<file path="config.mk">
export PLATFORM = ihp-sg13g2
export DESIGN_NAME = apb_master_bridge
export DESIGN_NICKNAME = d
export VERILOG_FILES = /design/src/rtl/apb_master_bridge.sv
export SDC_FILE = /design/constraint.sdc
export NUM_CORES = 1
export LEC_CHECK = 0
export ABC_AREA = 1
export BUFFER_PORTS_ARGS = -buffer_cell sg13g2_buf_2
export CORE_ASPECT_RATIO = 0.8
export CORE_MARGIN = 22
export CORE_UTILIZATION = 49
export CTS_CLUSTER_SIZE = 4
export DETAILED_ROUTE_END_ITERATION = 16
export PLACE_DENSITY = 0.81
export REMOVE_ABC_BUFFERS = 1
export SYNTH_ARGS = -nofsm -noshare
export SYNTH_HDL_FRONTEND = slang
export SYNTH_SLANG_ARGS = --single-unit
</file>
<file path="constraint.sdc">
create_clock -name i_clk -period 1.5 [get_ports i_clk]
set_input_delay 0.075 -clock i_clk [delete_from_list [all_inputs] [get_ports i_clk]]
set_output_delay 0.075 -clock i_clk [all_outputs]
set_load 0.02 [all_outputs]
</file>
<file path="src/rtl/apb_master_bridge.sv">
`timescale 1ns/1ps
// apb_master_bridge
// APB3 initiator. Turns a valid/ready command from a local requester into one
// APB SETUP/ACCESS transfer and returns read data and error status through a
// single-entry valid/ready response slot. A programmable wait-state timeout
// aborts transfers to a slave that never raises pready.
module apb_master_bridge #(
    parameter int unsigned ADDR_WIDTH     = 32,
    parameter int unsigned DATA_WIDTH     = 32,
    parameter int unsigned TIMEOUT_CYCLES = 256,
    parameter int unsigned CNT_WIDTH      = 16
) (
    input  logic                  i_clk,
    input  logic                  i_reset_n,
    // command channel
    input  logic                  i_cmd_valid,
    output logic                  o_cmd_ready,
    input  logic                  i_cmd_write,
    input  logic [ADDR_WIDTH-1:0] i_cmd_addr,
    input  logic [DATA_WIDTH-1:0] i_cmd_wdata,
    // response channel
    output logic                  o_rsp_valid,
    input  logic                  i_rsp_ready,
    output logic [DATA_WIDTH-1:0] o_rsp_rdata,
    output logic                  o_rsp_err,
    output logic                  o_rsp_timeout,
    // APB initiator port
    output logic                  o_psel,
    output logic                  o_penable,
    output logic                  o_pwrite,
    output logic [ADDR_WIDTH-1:0] o_paddr,
    output logic [DATA_WIDTH-1:0] o_pwdata,
    input  logic                  i_pready,
    input  logic [DATA_WIDTH-1:0] i_prdata,
    input  logic                  i_pslverr
);

    // Transfer phase encodings
    localparam logic [1:0] ST_IDLE   = 2'd0;
    localparam logic [1:0] ST_SETUP  = 2'd1;
    localparam logic [1:0] ST_ACCESS = 2'd2;

    // A zero TIMEOUT_CYCLES turns the abort path off entirely
    localparam logic                 TIMEOUT_EN = (TIMEOUT_CYCLES != 0);
    localparam logic [CNT_WIDTH-1:0] CNT_LAST   = CNT_WIDTH'(TIMEOUT_CYCLES - 1);
    localparam logic [CNT_WIDTH-1:0] CNT_ONE    = CNT_WIDTH'(1);

    logic [1:0]           state_q;
    logic [1:0]           state_d;
    logic [CNT_WIDTH-1:0] wait_cnt_q;

    logic cmd_fire;
    logic in_access;
    logic access_done;
    logic access_abort;
    logic rsp_fire;

    // Ready is a pure decode of registered state, never a path from i_cmd_valid
    assign o_cmd_ready = (state_q == ST_IDLE) && !o_rsp_valid;
    assign cmd_fire    = i_cmd_valid && o_cmd_ready;
    assign rsp_fire    = o_rsp_valid && i_rsp_ready;

    assign in_access   = (state_q == ST_ACCESS);
    // pready in the abort cycle takes priority, so the abort term excludes it
    assign access_done  = in_access && i_pready;
    assign access_abort = in_access && !i_pready && TIMEOUT_EN && (wait_cnt_q == CNT_LAST);

    // psel/penable decode straight from the state register so an async reset
    // drops them without waiting for a clock edge
    assign o_psel    = (state_q == ST_SETUP) || (state_q == ST_ACCESS);
    assign o_penable = in_access;

    // Next-state selection for the SETUP/ACCESS sequence
    always_comb begin
        state_d = state_q;
        case (state_q)
            ST_IDLE: begin
                if (cmd_fire) begin
                    state_d = ST_SETUP;
                end
            end
            ST_SETUP: begin
                state_d = ST_ACCESS;
            end
            ST_ACCESS: begin
                if (access_done || access_abort) begin
                    state_d = ST_IDLE;
                end
            end
            default: begin
                state_d = ST_IDLE;
            end
        endcase
    end

    // State register
    always_ff @(posedge i_clk or negedge i_reset_n) begin
        if (!i_reset_n) begin
            state_q <= ST_IDLE;
        end else begin
            state_q <= state_d;
        end
    end

    // Wait-state counter: cleared entering SETUP, counts ACCESS cycles without pready
    always_ff @(posedge i_clk or negedge i_reset_n) begin
        if (!i_reset_n) begin
            wait_cnt_q <= '0;
        end else if (cmd_fire) begin
            wait_cnt_q <= '0;
        end else if (in_access && !i_pready && !access_abort) begin
            wait_cnt_q <= wait_cnt_q + CNT_ONE;
        end
    end

    // Address/direction/data captured at the command handshake and held until the next one
    always_ff @(posedge i_clk or negedge i_reset_n) begin
        if (!i_reset_n) begin
            o_pwrite <= 1'b0;
            o_paddr  <= '0;
            o_pwdata <= '0;
        end else if (cmd_fire) begin
            o_pwrite <= i_cmd_write;
            o_paddr  <= i_cmd_addr;
            o_pwdata <= i_cmd_write ? i_cmd_wdata : '0;
        end
    end

    // Single-entry response slot: filled on completion or abort, emptied on handshake
    always_ff @(posedge i_clk or negedge i_reset_n) begin
        if (!i_reset_n) begin
            o_rsp_valid   <= 1'b0;
            o_rsp_rdata   <= '0;
            o_rsp_err     <= 1'b0;
            o_rsp_timeout <= 1'b0;
        end else if (access_done) begin
            o_rsp_valid   <= 1'b1;
            o_rsp_rdata   <= o_pwrite ? '0 : i_prdata;
            o_rsp_err     <= i_pslverr;
            o_rsp_timeout <= 1'b0;
        end else if (access_abort) begin
            o_rsp_valid   <= 1'b1;
            o_rsp_rdata   <= '0;
            o_rsp_err     <= 1'b1;
            o_rsp_timeout <= 1'b1;
        end else if (rsp_fire) begin
            o_rsp_valid   <= 1'b0;
        end
    end

endmodule

</file>
== After elaboration in Yosys (flattened, before gate mapping) ==
Index checks and enable logic that the tools add are counted.

* Flip-flop bits (word level): 118
* Input bits: 103
* Output and inout port bits: 103
* Word-level logic and storage cells: 47

* Add/sub/neg operators: 1
* Eq/ne operators: 5
* Mux-type cells: 15
* Reductions and logical operators: 17

{| class="wikitable"
|+ Operator list
! cell !! number
|-
| 2-to-1 mux 32 bit || 4
|-
| 2-to-1 mux 16 bit || 2
|-
| adder 16 x 1 -> 16 bit, second input constant || 1
|-
| equality test 16 x 8 -> 1 bit, second input constant || 1
|-
| logical AND 1 bit || 7
|-
| 2-to-1 mux 1 bit || 6
|-
| one-hot mux 2 bit (3 select lines) || 1
|-
| 2-to-1 mux 2 bit || 2
|-
| nonzero test 2 bit || 2
|-
| zero test 1 bit || 3
|-
| nonzero test 3 bit || 1
|-
| equality test 2 x 1 -> 1 bit, second input constant || 1
|-
| equality test 2 bit, second input constant || 1
|-
| zero test 2 bit || 1
|-
| logical OR 1 bit || 2
|-
| inequality test 2 x 1 -> 1 bit, second input constant || 1
|-
| inequality test 2 bit, second input constant || 1
|-
| AND reduction 2 bit || 1
|}

== Depth between registers and ports, before layout ==
Gate-level depths: netlist (run 1).

* Depth in word-level cells: 7
* Depth in mapped cells: 12
* Gate-level depth less buffers: 12

== Worst setup path before layout (run 1) ==
No wires, ideal clock.

* Path kind: register to register
* Start: reg o_rsp_valid
* End: reg o_pwdata[10]
* Library setup time: 0.128 ns
* Arrival time: 1.077 ns
* Data required time: 1.372 ns
* Slack: 0.295 ns
* Stages on the path, launching flop included: 8
* Buffers on the path: 2
* Clock period less this slack: 1.205 ns
* Cells stage by stage: dfrbpq_1 > nor3_1 > nand2_1 > buf_1 > inv_2 > nand2_1 > buf_2 > o21ai_1

* Word-level cells in the longest chain between the ends: 3

{| class="wikitable"
|+ Ends and longest elaborated chain
! item !! RTL line !! text
|-
| start, declared || 22 || <nowiki>output logic o_rsp_valid,</nowiki>
|-
| start signal, assigned || 132 || <nowiki>o_rsp_valid <= 1'b0;</nowiki>
|-
| start signal, assigned || 137 || <nowiki>o_rsp_valid <= 1'b1;</nowiki>
|-
| start signal, assigned || 142 || <nowiki>o_rsp_valid <= 1'b1;</nowiki>
|-
| zero test 1 bit || 59 || <nowiki>assign o_cmd_ready = (state_q == ST_IDLE) && !o_rsp_valid;</nowiki>
|-
| logical AND 1 bit || 59 ||
|-
| via o_cmd_ready || 17 || <nowiki>output logic o_cmd_ready,</nowiki>
|-
| logical AND 1 bit || 60 || <nowiki>assign cmd_fire = i_cmd_valid && o_cmd_ready;</nowiki>
|-
| end signal, assigned || 125 || <nowiki>o_pwdata <= i_cmd_write ? i_cmd_wdata : '0;</nowiki>
|-
| end, declared || 32 || <nowiki>output logic [DATA_WIDTH-1:0] o_pwdata,</nowiki>
|}

The timed path passes the listed nets, and every way through them passes these cells.
A chain may end at the register's enable or synchronous reset.

== Worst setup path in the final report (run 1) ==
* Start: reg wait_cnt_q[10]
* End: reg o_rsp_rdata[11]

* Word-level cells in the longest chain between the ends: 3

{| class="wikitable"
|+ Ends and longest elaborated chain
! item !! RTL line !! text
|-
| start, declared || 50 || <nowiki>logic [CNT_WIDTH-1:0] wait_cnt_q;</nowiki>
|-
| start signal, assigned || 112 || <nowiki>wait_cnt_q <= wait_cnt_q + CNT_ONE;</nowiki>
|-
| equality test 16 x 8 -> 1 bit || 66 || <nowiki>assign access_abort = in_access && !i_pready && TIMEOUT_EN && (wait_cnt_q == CNT_LAST);</nowiki>
|-
| logical AND 1 bit || 66 ||
|-
| nonzero test 2 bit (no line) || -- ||
|-
| end signal, assigned || 138 || <nowiki>o_rsp_rdata <= o_pwrite ? '0 : i_prdata;</nowiki>
|-
| end, declared || 24 || <nowiki>output logic [DATA_WIDTH-1:0] o_rsp_rdata,</nowiki>
|}

No other way between the ends.

==> results of run 1 <==
-- power groups by stage --
stage                     clock network, W  logic, W  registers [W]
after detailed placement                 0   0.00314        0.00637
after CTS                          0.00446   0.00336        0.00635
final                              0.00454   0.00357        0.00646
after floorplan                          0   0.00107        0.00693
after global routing               0.00470   0.00378        0.00652
after global placement                   0   0.00307        0.00631
-- repair_timing --
| item | 4_1_cts | 5_1_grt |
|---|---|---|
| hold buffers | 100 | 0 |
| endpoints found under the setup margin | 0 | 40 |
| resized for setup | 0 | 5 |
| setup buffers | 0 | 1 |
| endpoints found under the hold margin | 99 | 0 |
-- critical path: cells and delay by family (launching register included) --
family	cells	cell delay, ns
DFF	1	0.18
AOI/OAI and AO/OA	1	0.13
buffers and inverters	4	0.42
and+or+nand+nor	5	0.57
-- cell usage in the layout (no fill, tap or decap), types with 2 or more instances in the layout --
cell             n
nand2_1         78
mux2_1          32
nand2_2          3
o21ai_1         68
dfrbpq_1       118
dlygate4sd3_1  100
nor3_1          13
buf_8           33
nor2_1          25
buf_2          209
a21oi_1          4
nor3_2           3
nand3_1          6
and3_1           2
inv_1           93
buf_16          16
buf_1           46
nor2b_1          4
-- sequential cells by signal, indices dropped and copies added (netlist names) --
register,flops
o_paddr,32
o_pwdata,32
o_pwrite,1
o_rsp_err,1
o_rsp_rdata,32
o_rsp_timeout,1
o_rsp_valid,1
state_q,2
wait_cnt_q,16
-- through the flow --
stage / cells / setup TNS, ns / cell area (sq um) / setup slack, ns
floorplan: 450 / -89.87 / 8642 / -1.600
detailed placement: 705 / 0 / 10880 / 0.1305
finish: 865 / 0 / 14090 / 0.07047
CTS: 864 / 0 / 14070 / 0.1035
global route: 865 / -0.01375 / 14090 / -0.01118
global placement: 705 / 0 / 10880 / 0.1798
-- logic make-up after synthesis --
kind of cell | after synthesis
AND/OR/NAND/NOR | 139
flip-flops | 118
buffers and inverters | 103
AO/OA/AOI/OAI | 75
multiplexers | 32
XOR/XNOR | 1
-- worst max path at each step --
stage                            to  slack, ns
global route        o_rsp_rdata[24]      -0.01
finish              o_rsp_rdata[11]       0.07
global placement       o_pwdata[26]       0.18
detailed placement  o_rsp_rdata[11]       0.13
floorplan               o_pwdata[0]      -1.60
CTS                 o_rsp_rdata[11]       0.10
-- area by class of cell --
type                    count  share of cell area
repair buffers            356              0.2752
clock buffers              49              0.1068
inverters                  85             0.03335
clock inverters            10            0.003863
multi-input cells         247              0.1705
flip-flops and latches    118              0.4103
-- routing by layer --
metal | track usage | up-vias | routed length (microns)
Metal3 | 0.1787 | 358 | 12510
Metal5 | 0.001233 | - | 138
Metal1 | - | 2366 | -
Metal4 | 0.02483 | 18 | 3045
Metal2 | 0.3341 | 2608 | 15350
==> results_dict.tcl, run 1 <==
set metrics [dict create \
    outcome "finished with violations" \
    violations "negative hold slack, max-fanout violations" \
    arrival_ns 1.66 \
    core_sq_um 17490 \
    p_comb_frac 0.245 \
    crit_fanout 8 \
    netlist_area_sq_um 8785 \
    power_frac_clock 0.312 \
    clockBufferDepth 3 \
    synth_comb_area_leader "simple AND/OR/NAND/NOR gates" \
    start_util 0.5022 \
    fmax_mhz 699.5 \
    yosysWarnings 1 \
    power.internal_w 0.01054 \
    avgSynthCellArea_sq_um 18.77 \
    insertion_delay_ns 0.37 \
    synth.yosys.seq_area_share 0.6580 \
    r2r-end "o_rsp_rdata[11]" \
    cp_slowest_cell "dfrbpq_1" \
    gr-usage-all-layers 0.1294 \
    power_density_nw_per_um2 1034 \
    synth_most_common_cell "dfrbpq_1" \
    dpl.hpwl_microns 17740 \
    regArea_sq_um 5781 \
    switching_share 0.2768 \
    synth_simple_gate_area_frac 0.1258 \
    ys.flop_type "dfrbpq_1" \
    cpPeakStageDelay_ns 0.18 \
    crit_path_start "wait_cnt_q[10]" \
    synth_mux_area_frac 0.06609 \
    taps 0 \
    nets 960 \
    fillers 506 \
    worstPathCellList "inv_1 > nand2_1 > nor2_1 > inv_1 > nor2_1 > nand3_1 > nand2_1 > buf_4 > buf_2 > o21ai_1" \
    cts.sinks 118 \
    drive_gt1_frac 0.3121 \
    grt-ovfl-total 0 \
    hold_end "state_q[0]" \
    ant_nets 0 \
    synthTopCellsByArea "dfrbpq_1 (66%), o21ai_1 (7.0%), mux2_1 (6.6%)" \
    maxCapViolCount 0 \
    vias 5350 \
    hp-start "i_cmd_valid" \
    whs_ns -0.005045 \
    cts_tree "built" \
    max-vdd-ir-drop_mv 16.54 \
    drt-vias-per-instance 6.185 \
    syn-instance-count 468 \
    leakagePower_nw 386.1 \
    yosysTopAreaCell "dfrbpq_1" \
    min_path_cells 3 \
    num_antenna_cells 0 \
    p_sw_w 0.004033 \
    finalHoldViolations 1 \
    root_buffer "buf_8" \
    grt_pass1_vias 5355 \
    power_w 0.01457 \
    synth_cell_types 25 \
    rsz0062_at_grt "yes" \
    wire_per_inst_microns 35.89 \
    ios 206 \
    r2r_start "wait_cnt_q[10]" \
    tightest_slew_ns 0.2708 \
    critPathKind "reg -> reg" \
    multiInputGateArea_sq_um 2402 \
    min_period_ns 1.430 \
    drc_errors 0 \
    drt_iter0_drc 452 \
    antenna_found_initial 0 \
    slew_viol_final 0 \
    synth_seq_cells 118 \
    synthTopCellsByCount "dfrbpq_1 (118), inv_1 (83), nand2_1 (80), o21ai_1 (68), mux2_1 (32)" \
    area_growth_pct 60.37 \
    period_share 0.9530 \
    grt_max_degree 17 \
    final_core_util 0.8054 \
    fp.dieH_microns 163.8 \
    fin_skew_ns 0.01381 \
    r2r_cells 10 \
    fp.dieW_microns 193.7 \
    gp_congestion 0.5603 \
    synth_compound_area_frac 0.07868 \
    reg2reg_slack_ns 0.07 \
    cp-start-kind "flop" \
    totalWireLength_microns 31050 \
    synth_top_area_share 0.6580 \
    p_seq_frac 0.443 \
    fp-row-count 31 \
    ctsHtreeMaxLevel 5 \
    clk_pin_slew_ns 0.03 \
    hold_path_class "in -> reg" \
    drv_fanout 1 \
    synth-xor-area-share 0.001652 \
    grt_first_pass_wirelength_microns 44110 \
    setup_viol 0 \
    critPathCaptureType "flop" \
    relSlewSlack 0.8920 \
    cp_data_required_time_ns 1.73 \
    numCtsBuffers 49 \
    portBuffers 205 \
    dieArea_sq_um 31720 \
    first_pass_iters 5 \
]
(Power assumes the default switching activity.)
==> run 2: changes to the inputs <==
- ABC_AREA: 1 -> not set
- CORE_UTILIZATION: 49 -> 50
- PLACE_DENSITY: 0.81 -> 0.82
==> run 2 against run 1 <==
  * The flow finishes with violations (max-fanout violations)
  * Worst setup slack better by 0.011 ns
  * Maximum frequency up 0.80%
  * Non-clock buffer count increased by 16
  * Routed wire length is 1.1% higher
  * Final area grew 2.1%
  * Largest power group unchanged
==> results_dict.tcl, run 2 <==
set metrics [dict create \
    outcome "finished with violations" \
    violations "max-fanout violations" \
    leakagePower_nw 372.6 \
    ant_nets 0 \
    ys.flop_type "dfrbpq_1" \
    start_util 0.5127 \
    avgSynthCellArea_sq_um 21.05 \
    fp.dieH_microns 163.8 \
    dpl.cell_count 670 \
    min_period_ns 1.418 \
    totalWireLength_microns 31390 \
    cts_tree "built" \
    gp_congestion 0.6182 \
    fmax_mhz 705.1 \
    ctsHtreeMaxLevel 5 \
    dieArea_sq_um 31730 \
    synthTopCellsByCount "dfrbpq_1 (118), o21ai_1 (43), and2_1 (38), inv_1 (38), mux2_1 (38)" \
    netlist_area_sq_um 8969 \
    synth.yosys.seq_area_share 0.6445 \
    arrival_ns 1.66 \
    drv_fanout 1 \
    crit_fanout 8 \
    area_growth_pct 60.43 \
    p_sw_w 0.004148 \
    yosysWarnings 1 \
    dpl.hpwl_microns 17490 \
    rsz0062_at_grt "no" \
    fp-row-count 31 \
    wire_per_inst_microns 37.73 \
    cp_data_required_time_ns 1.74 \
    critPathCaptureType "flop" \
    final_common_cell "buf_2" \
    max-vdd-ir-drop_mv 11.28 \
    period_share 0.9455 \
    power_frac_clock 0.303 \
    critPathKind "reg -> reg" \
    syn-instance-count 426 \
    placed_area_sq_um 11140 \
    finalHoldViolations 0 \
    clockBufferDepth 3 \
    synth_cell_types 24 \
    relSlewSlack 0.8799 \
    tightest_slew_ns 0.3011 \
    cp-start-kind "flop" \
    ios 206 \
    vias 5336 \
    num_antenna_cells 0 \
    p_comb_frac 0.260 \
    cts.sinks 118 \
    power_density_nw_per_um2 1048 \
    largestRegisters "o_paddr: 32 flops, o_pwdata: 32 flops, o_rsp_rdata: 32 flops" \
    drt_iter0_drc 462 \
    drive_gt1_frac 0.3269 \
    power.internal_w 0.01093 \
    fin_skew_ns 0.008041 \
    grt_max_degree 17 \
    first_pass_iters 5 \
    drt-vias-per-instance 6.413 \
    core_sq_um 17490 \
    yosysTopAreaCell "dfrbpq_1" \
    post-cts-setup-buffers 0 \
    gr-usage-all-layers 0.1303 \
    final_cell_mix "buf_2 (213), dfrbpq_1 (118), dlygate4sd3_1 (103), buf_1 (51), inv_1 (47)" \
    hold_path_class "in -> reg" \
    grt_pass1_vias 5350 \
    setup_viol 0 \
    grt-ovfl-total 0 \
    synth_top_area_share 0.6445 \
    fp.dieW_microns 193.7 \
    maxCapViolCount 0 \
    stdcell_count 832 \
    synth_most_common_cell "dfrbpq_1" \
    nets 927 \
    clk_pin_slew_ns 0.03 \
    numCtsBuffers 49 \
    taps 0 \
    stdcell_area_sq_um 14390 \
    drc_errors 0 \
    synth_seq_cells 118 \
    root_buffer "buf_8" \
    insertion_delay_ns 0.36 \
    grt_first_pass_wirelength_microns 44470 \
    p_seq_frac 0.438 \
    switching_share 0.2750 \
    portBuffers 205 \
    fillers 492 \
    antenna_found_initial 0 \
    synthTopCellsByArea "dfrbpq_1 (64%), mux2_1 (7.7%), a21o_1 (4.7%)" \
    slew_viol_final 0 \
]
-- run 2: cell count changes after synthesis, moves of 10 or more --
cell,previous run,this run
nand2_1,80,6
and2_1,1,38
o21ai_1,68,43
nor2_1,26,9
nand3_1,6,37
inv_1,83,38
buf_1,11,21
a21o_1,1,33
-- run 2: worst max-delay path, stage by stage, from the launching register on --
cell           delay, ns
dfrbpq_1            0.20
nor3_1              0.16
nand2_1             0.15
inv_4               0.08
buf_8               0.10
buf_8               0.08
nand3_1             0.08
o21ai_1             0.05
dlygate4sd3_1       0.39
-- run 2: final timing paths --
check | slack (ns) | cells after the start | start | end
worst min register to register | 0.30 | 2 | o_pwdata[2] | o_pwdata[2]
max in group asynchronous | 0.58 | 4 | i_reset_n | o_paddr[5]
worst max-delay path | 0.08 | 8 | state_q[1] | o_pwdata[17]
worst max register to register | 0.08 | 8 | state_q[1] | o_pwdata[17]
worst min-delay path | 0.03 | 4 | i_pready | wait_cnt_q[5]
min in group asynchronous | 0.33 | 2 | i_reset_n | o_pwdata[12]
-- run 2: stage by stage --
step / power, W / TNS [ns] / utilization / setup WS, ns / hold WS [ns]
CTS: 0.01468 / 0 / 0.8212 / 0.02296 / 0.01184
detailed placement: 0.009983 / 0 / 0.6369 / 0.1959 / 0.2377
floorplan: 0.008254 / -90.80 / - / -1.605 / 0.1471
finish: 0.01508 / 0 / 0.8225 / 0.08176 / 0.03196
global route: 0.01553 / 0 / 0.8225 / 0.001742 / 0.03036
global placement: 0.009851 / 0 / 0.6369 / 0.2699 / 0.2222
-- run 2: power groups by stage --
stage	Sequential [W]	Combinational, W	Clock (W)
floorplan	0.00708	0.00117	0
global route	0.00666	0.00412	0.00474
finish	0.00660	0.00392	0.00456
global placement	0.00646	0.00339	0
CTS	0.00650	0.00374	0.00445
detailed placement	0.00649	0.00349	0
-- run 2: cells by family (layout without fill, tap and decap cells) --
| kind of cell | Yosys count | count (layout) | share of synthesized area |
|---|---|---|---|
| AO/OA/AOI/OAI | 89 | 89 | 0.1034 |
| buffers and inverters | 63 | 469 | 0.04957 |
| flip-flops | 118 | 118 | 0.6445 |
| multiplexers | 38 | 38 | 0.07688 |
| AND/OR/NAND/NOR | 118 | 118 | 0.1256 |
-- run 2: area by class of cell --
type | instances | area, sq um | share of cell area
timing repair buffer | 372 | 4093 | 0.2845
sequential | 118 | 5781 | 0.4018
inverter | 38 | 212.3 | 0.01475
clock inverter | 10 | 54.43 | 0.003783
clock buffer | 49 | 1504 | 0.1045
multi-input combinational | 245 | 2743 | 0.1907
-- run 2: timing repair --
action / in CTS / in global routing
hold buffers: 102 / 1
setup endpoints to repair: 0 / 1
gates resized for setup: 0 / 3
endpoints found under the hold margin: 100 / 1
-- run 2: routing by layer --
metal	vias up	routed length, microns	GRT usage
Metal1	2363	-	-
Metal2	2639	15950	0.3408
Metal3	330	13150	0.1853
Metal4	4	2277	0.01507
Metal5	-	20	0
==> run 3: changes to the inputs <==
- BUFFER_PORTS_ARGS: -buffer_cell sg13g2_buf_2 -> -buffer_cell sg13g2_buf_4
- CORE_MARGIN: 22 -> 20
- CORE_UTILIZATION: 50 -> 54
- PLACE_DENSITY: 0.82 -> 0.88
- clock period: 1.5 -> 1.8 ns (I/O delays scaled with it)
==> run 3 against run 2 <==
  * The flow now stops in 4_1_cts
  * Area after synthesis unchanged
  * Synthesized cell count stayed put
==> results_dict.tcl, run 3 <==
set metrics [dict create \
    fp.dieW_microns 184.1 \
    cts.sinks 118 \
    synthTopCellsByCount "dfrbpq_1 (118), o21ai_1 (43), and2_1 (38), inv_1 (38), mux2_1 (38)" \
    start_util 0.5701 \
    synth_cell_types 24 \
    synth_top_area_share 0.6445 \
    root_buffer "buf_8" \
    fp.dieH_microns 155.3 \
    yosysWarnings 1 \
    outcome "aborted with a tool error" \
    placed_area_sq_um 12150 \
    numCtsBuffers 49 \
    firstError "[ERROR DPL-0033] detailed placement checks failed during check placement." \
    synth_most_common_cell "dfrbpq_1" \
    portBuffers 205 \
    dpl.hpwl_microns 17550 \
    yosysTopAreaCell "dfrbpq_1" \
    clockBufferDepth 3 \
    fp-row-count 29 \
    syn-instance-count 426 \
    post-cts-setup-buffers 0 \
    synthTopCellsByArea "dfrbpq_1 (64%), mux2_1 (7.7%), a21o_1 (4.7%)" \
    gp_congestion 0.6184 \
    lastStage "4_1_cts" \
    hold_buffers 105 \
    ys.flop_type "dfrbpq_1" \
    netlist_area_sq_um 8969 \
    avgSynthCellArea_sq_um 21.05 \
    synth.yosys.seq_area_share 0.6445 \
    cts_resized 0 \
    ios 206 \
    ctsHtreeMaxLevel 5 \
    synth_seq_cells 118 \
]
## run 3: stage by stage
step	std cells	setup TNS (ns)	worst slack (ns)	util
2_1_floorplan	401	-60.56	-1.305	-
3_3_place_gp	664	0	0.3737	0.7725
3_5_place_dp	664	0	0.3135	0.7725
## run 3: cells by family after synthesis
group | share of synthesized area
muxes | 0.07688
AOI/OAI and AO/OA | 0.1034
DFF | 0.6445
and+or+nand+nor | 0.1256
buffers and inverters | 0.04957
==> run 4: changes to the inputs <==
- CORE_ASPECT_RATIO: 0.8 -> not set
- CORE_UTILIZATION: 54 -> 40
- CTS_CLUSTER_SIZE: 4 -> not set
- PLACE_DENSITY: 0.88 -> not set
- PLACE_DENSITY_LB_ADDON: not set -> 0.15
==> run 4 against run 3 <==
  * The flow now finishes, with violations (max-fanout violations)
==> results_dict.tcl, run 4 (synthesized netlist as in run 2, its figures left out) <==
set metrics [dict create \
    grt_pass1_vias 5047 \
    fillers 824 \
    clockBufferDepth 3 \
    dr_wl_metal4_microns 457 \
    cp_data_required_time_ns 2.02 \
    portBuffers 205 \
    drt-vias-per-instance 5.462 \
    post-cts-setup-buffers 0 \
    insertion_delay_ns 0.36 \
    ios 206 \
    leakagePower_nw 563.6 \
    final_cell_mix "buf_4 (206), dfrbpq_1 (118), dlygate4sd3_1 (105), buf_1 (57), inv_1 (47)" \
    stdcell_area_sq_um 15440 \
    gr-usage-all-layers 0.08948 \
    period_share 0.8895 \
    critPathKind "reg -> reg" \
    reg2reg_slack_ns 0.20 \
    largestRegisters "o_paddr: 32 flops, o_pwdata: 32 flops, o_rsp_rdata: 32 flops" \
    violations "max-fanout violations" \
    nets 926 \
    maxCapViolCount 0 \
    grt-ovfl-total 0 \
    dieArea_sq_um 36000 \
    grt_max_degree 17 \
    slew_viol_final 0 \
    root_buffer "buf_8" \
    antenna_found_initial 0 \
    drc_errors 0 \
    cts_tree "built" \
    fp.dieW_microns 189.7 \
    final_common_cell "buf_4" \
    wl_metal3_microns 10980 \
    maxUsedRoutingLayer "Metal4" \
    dpl.hpwl_microns 17130 \
    max-vdd-ir-drop_mv 6.278 \
    min_period_ns 1.601 \
    final_core_util 0.7203 \
    fp.dieH_microns 189.7 \
    setup_viol 0 \
    outcome "finished with violations" \
    arrival_ns 1.82 \
    wl_metal2_microns 12560 \
    tightest_slew_ns 0.2969 \
    numCtsBuffers 49 \
    hold_path_class "in -> reg" \
    vias 4539 \
    whs_ns 0.04611 \
    clk_pin_slew_ns 0.02 \
    drv_fanout 1 \
    placed_area_sq_um 12160 \
    rsz0062_at_grt "no" \
    drt_iter0_drc 190 \
    ant_nets 0 \
    cp-start-kind "flop" \
    ctsHtreeMaxLevel 5 \
    critPathCaptureType "flop" \
    power_density_nw_per_um2 814.1 \
    gp_congestion 0.5921 \
    grt_first_pass_wirelength_microns 36330 \
    finalHoldViolations 0 \
    fin_tns_setup_ns 0 \
    cts.sinks 118 \
    totalWireLength_microns 24000 \
    drive_gt1_frac 0.3177 \
    num_antenna_cells 0 \
    fin_skew_ns 0.007244 \
    relSlewSlack 0.8816 \
    wire_per_inst_microns 28.87 \
    fmax_mhz 624.6 \
    core_sq_um 21440 \
    first_pass_iters 4 \
    area_growth_pct 72.20 \
    taps 0 \
    crit_fanout 8 \
    start_util 0.4183 \
    fp-row-count 38 \
]
==> run 4: final cells by class <==
type	count	area, sq um	share of cell area
clock buffer	49	1504	0.09739
clock inverter	10	54.43	0.003524
inverter	38	208.7	0.01351
sequential	118	5781	0.3743
multi-input combinational	245	2751	0.1781
timing repair buffer	371	5146	0.3332
==> run 4: path summary, 6_finish.rpt <==
kind | startpoint | endpoint | depth (start not counted)
setup / recovery | state_q[1] | o_pwdata[18] | 8
hold / removal | i_cmd_write | o_pwdata[21] | 4
setup reg to reg | state_q[1] | o_pwdata[18] | 8
hold reg to reg | o_rsp_err | o_rsp_err | 2
max in group asynchronous | i_reset_n | o_paddr[12] | 5
min in group asynchronous | i_reset_n | o_pwdata[18] | 2
==> run 4: per-layer routing <==
| metal | up-vias | GRT usage |
|---|---|---|
| Metal3 | 59 | 0.1444 |
| Metal5 | - | 0 |
| Metal1 | 2354 | - |
| Metal2 | 2126 | 0.2212 |
| Metal4 | 0 | 0.0009891 |
==> run 4: where the power goes <==
group | internal [W] | switching [W] | total [W]
combinational | 0.00185 | 0.00163 | 0.00348
clock | 0.00264 | 0.00101 | 0.00366
sequential | 0.00503 | 0.000410 | 0.00544
==> run 4: per-stage QoR <==
step | setup slack (ns) | power [W] | instances
floorplan | -1.305 | 0.006878 | 401
global placement | 0.3940 | 0.008706 | 667
detailed placement | 0.3123 | 0.008759 | 667
CTS | 0.02542 | 0.01261 | 831
global route | 0.07785 | 0.01309 | 831
finish | 0.1989 | 0.01257 | 831
==> run 4: critical path, stage by stage, from the launching register on <==
cell and delay (ns):
dfrbpq_1 0.20, nor3_2 0.16, nand2_1 0.11, inv_2 0.12, buf_1 0.19, buf_1 0.14, nand3_1 0.08, dlygate4sd3_1 0.39
o21ai_1 0.06
==> run 4: timing repair <==
action                                  CTS  global route
hold endpoints to repair                100             0
hold buffers                            105             0
gates resized for setup                   0             2
endpoints found under the setup margin    0             3
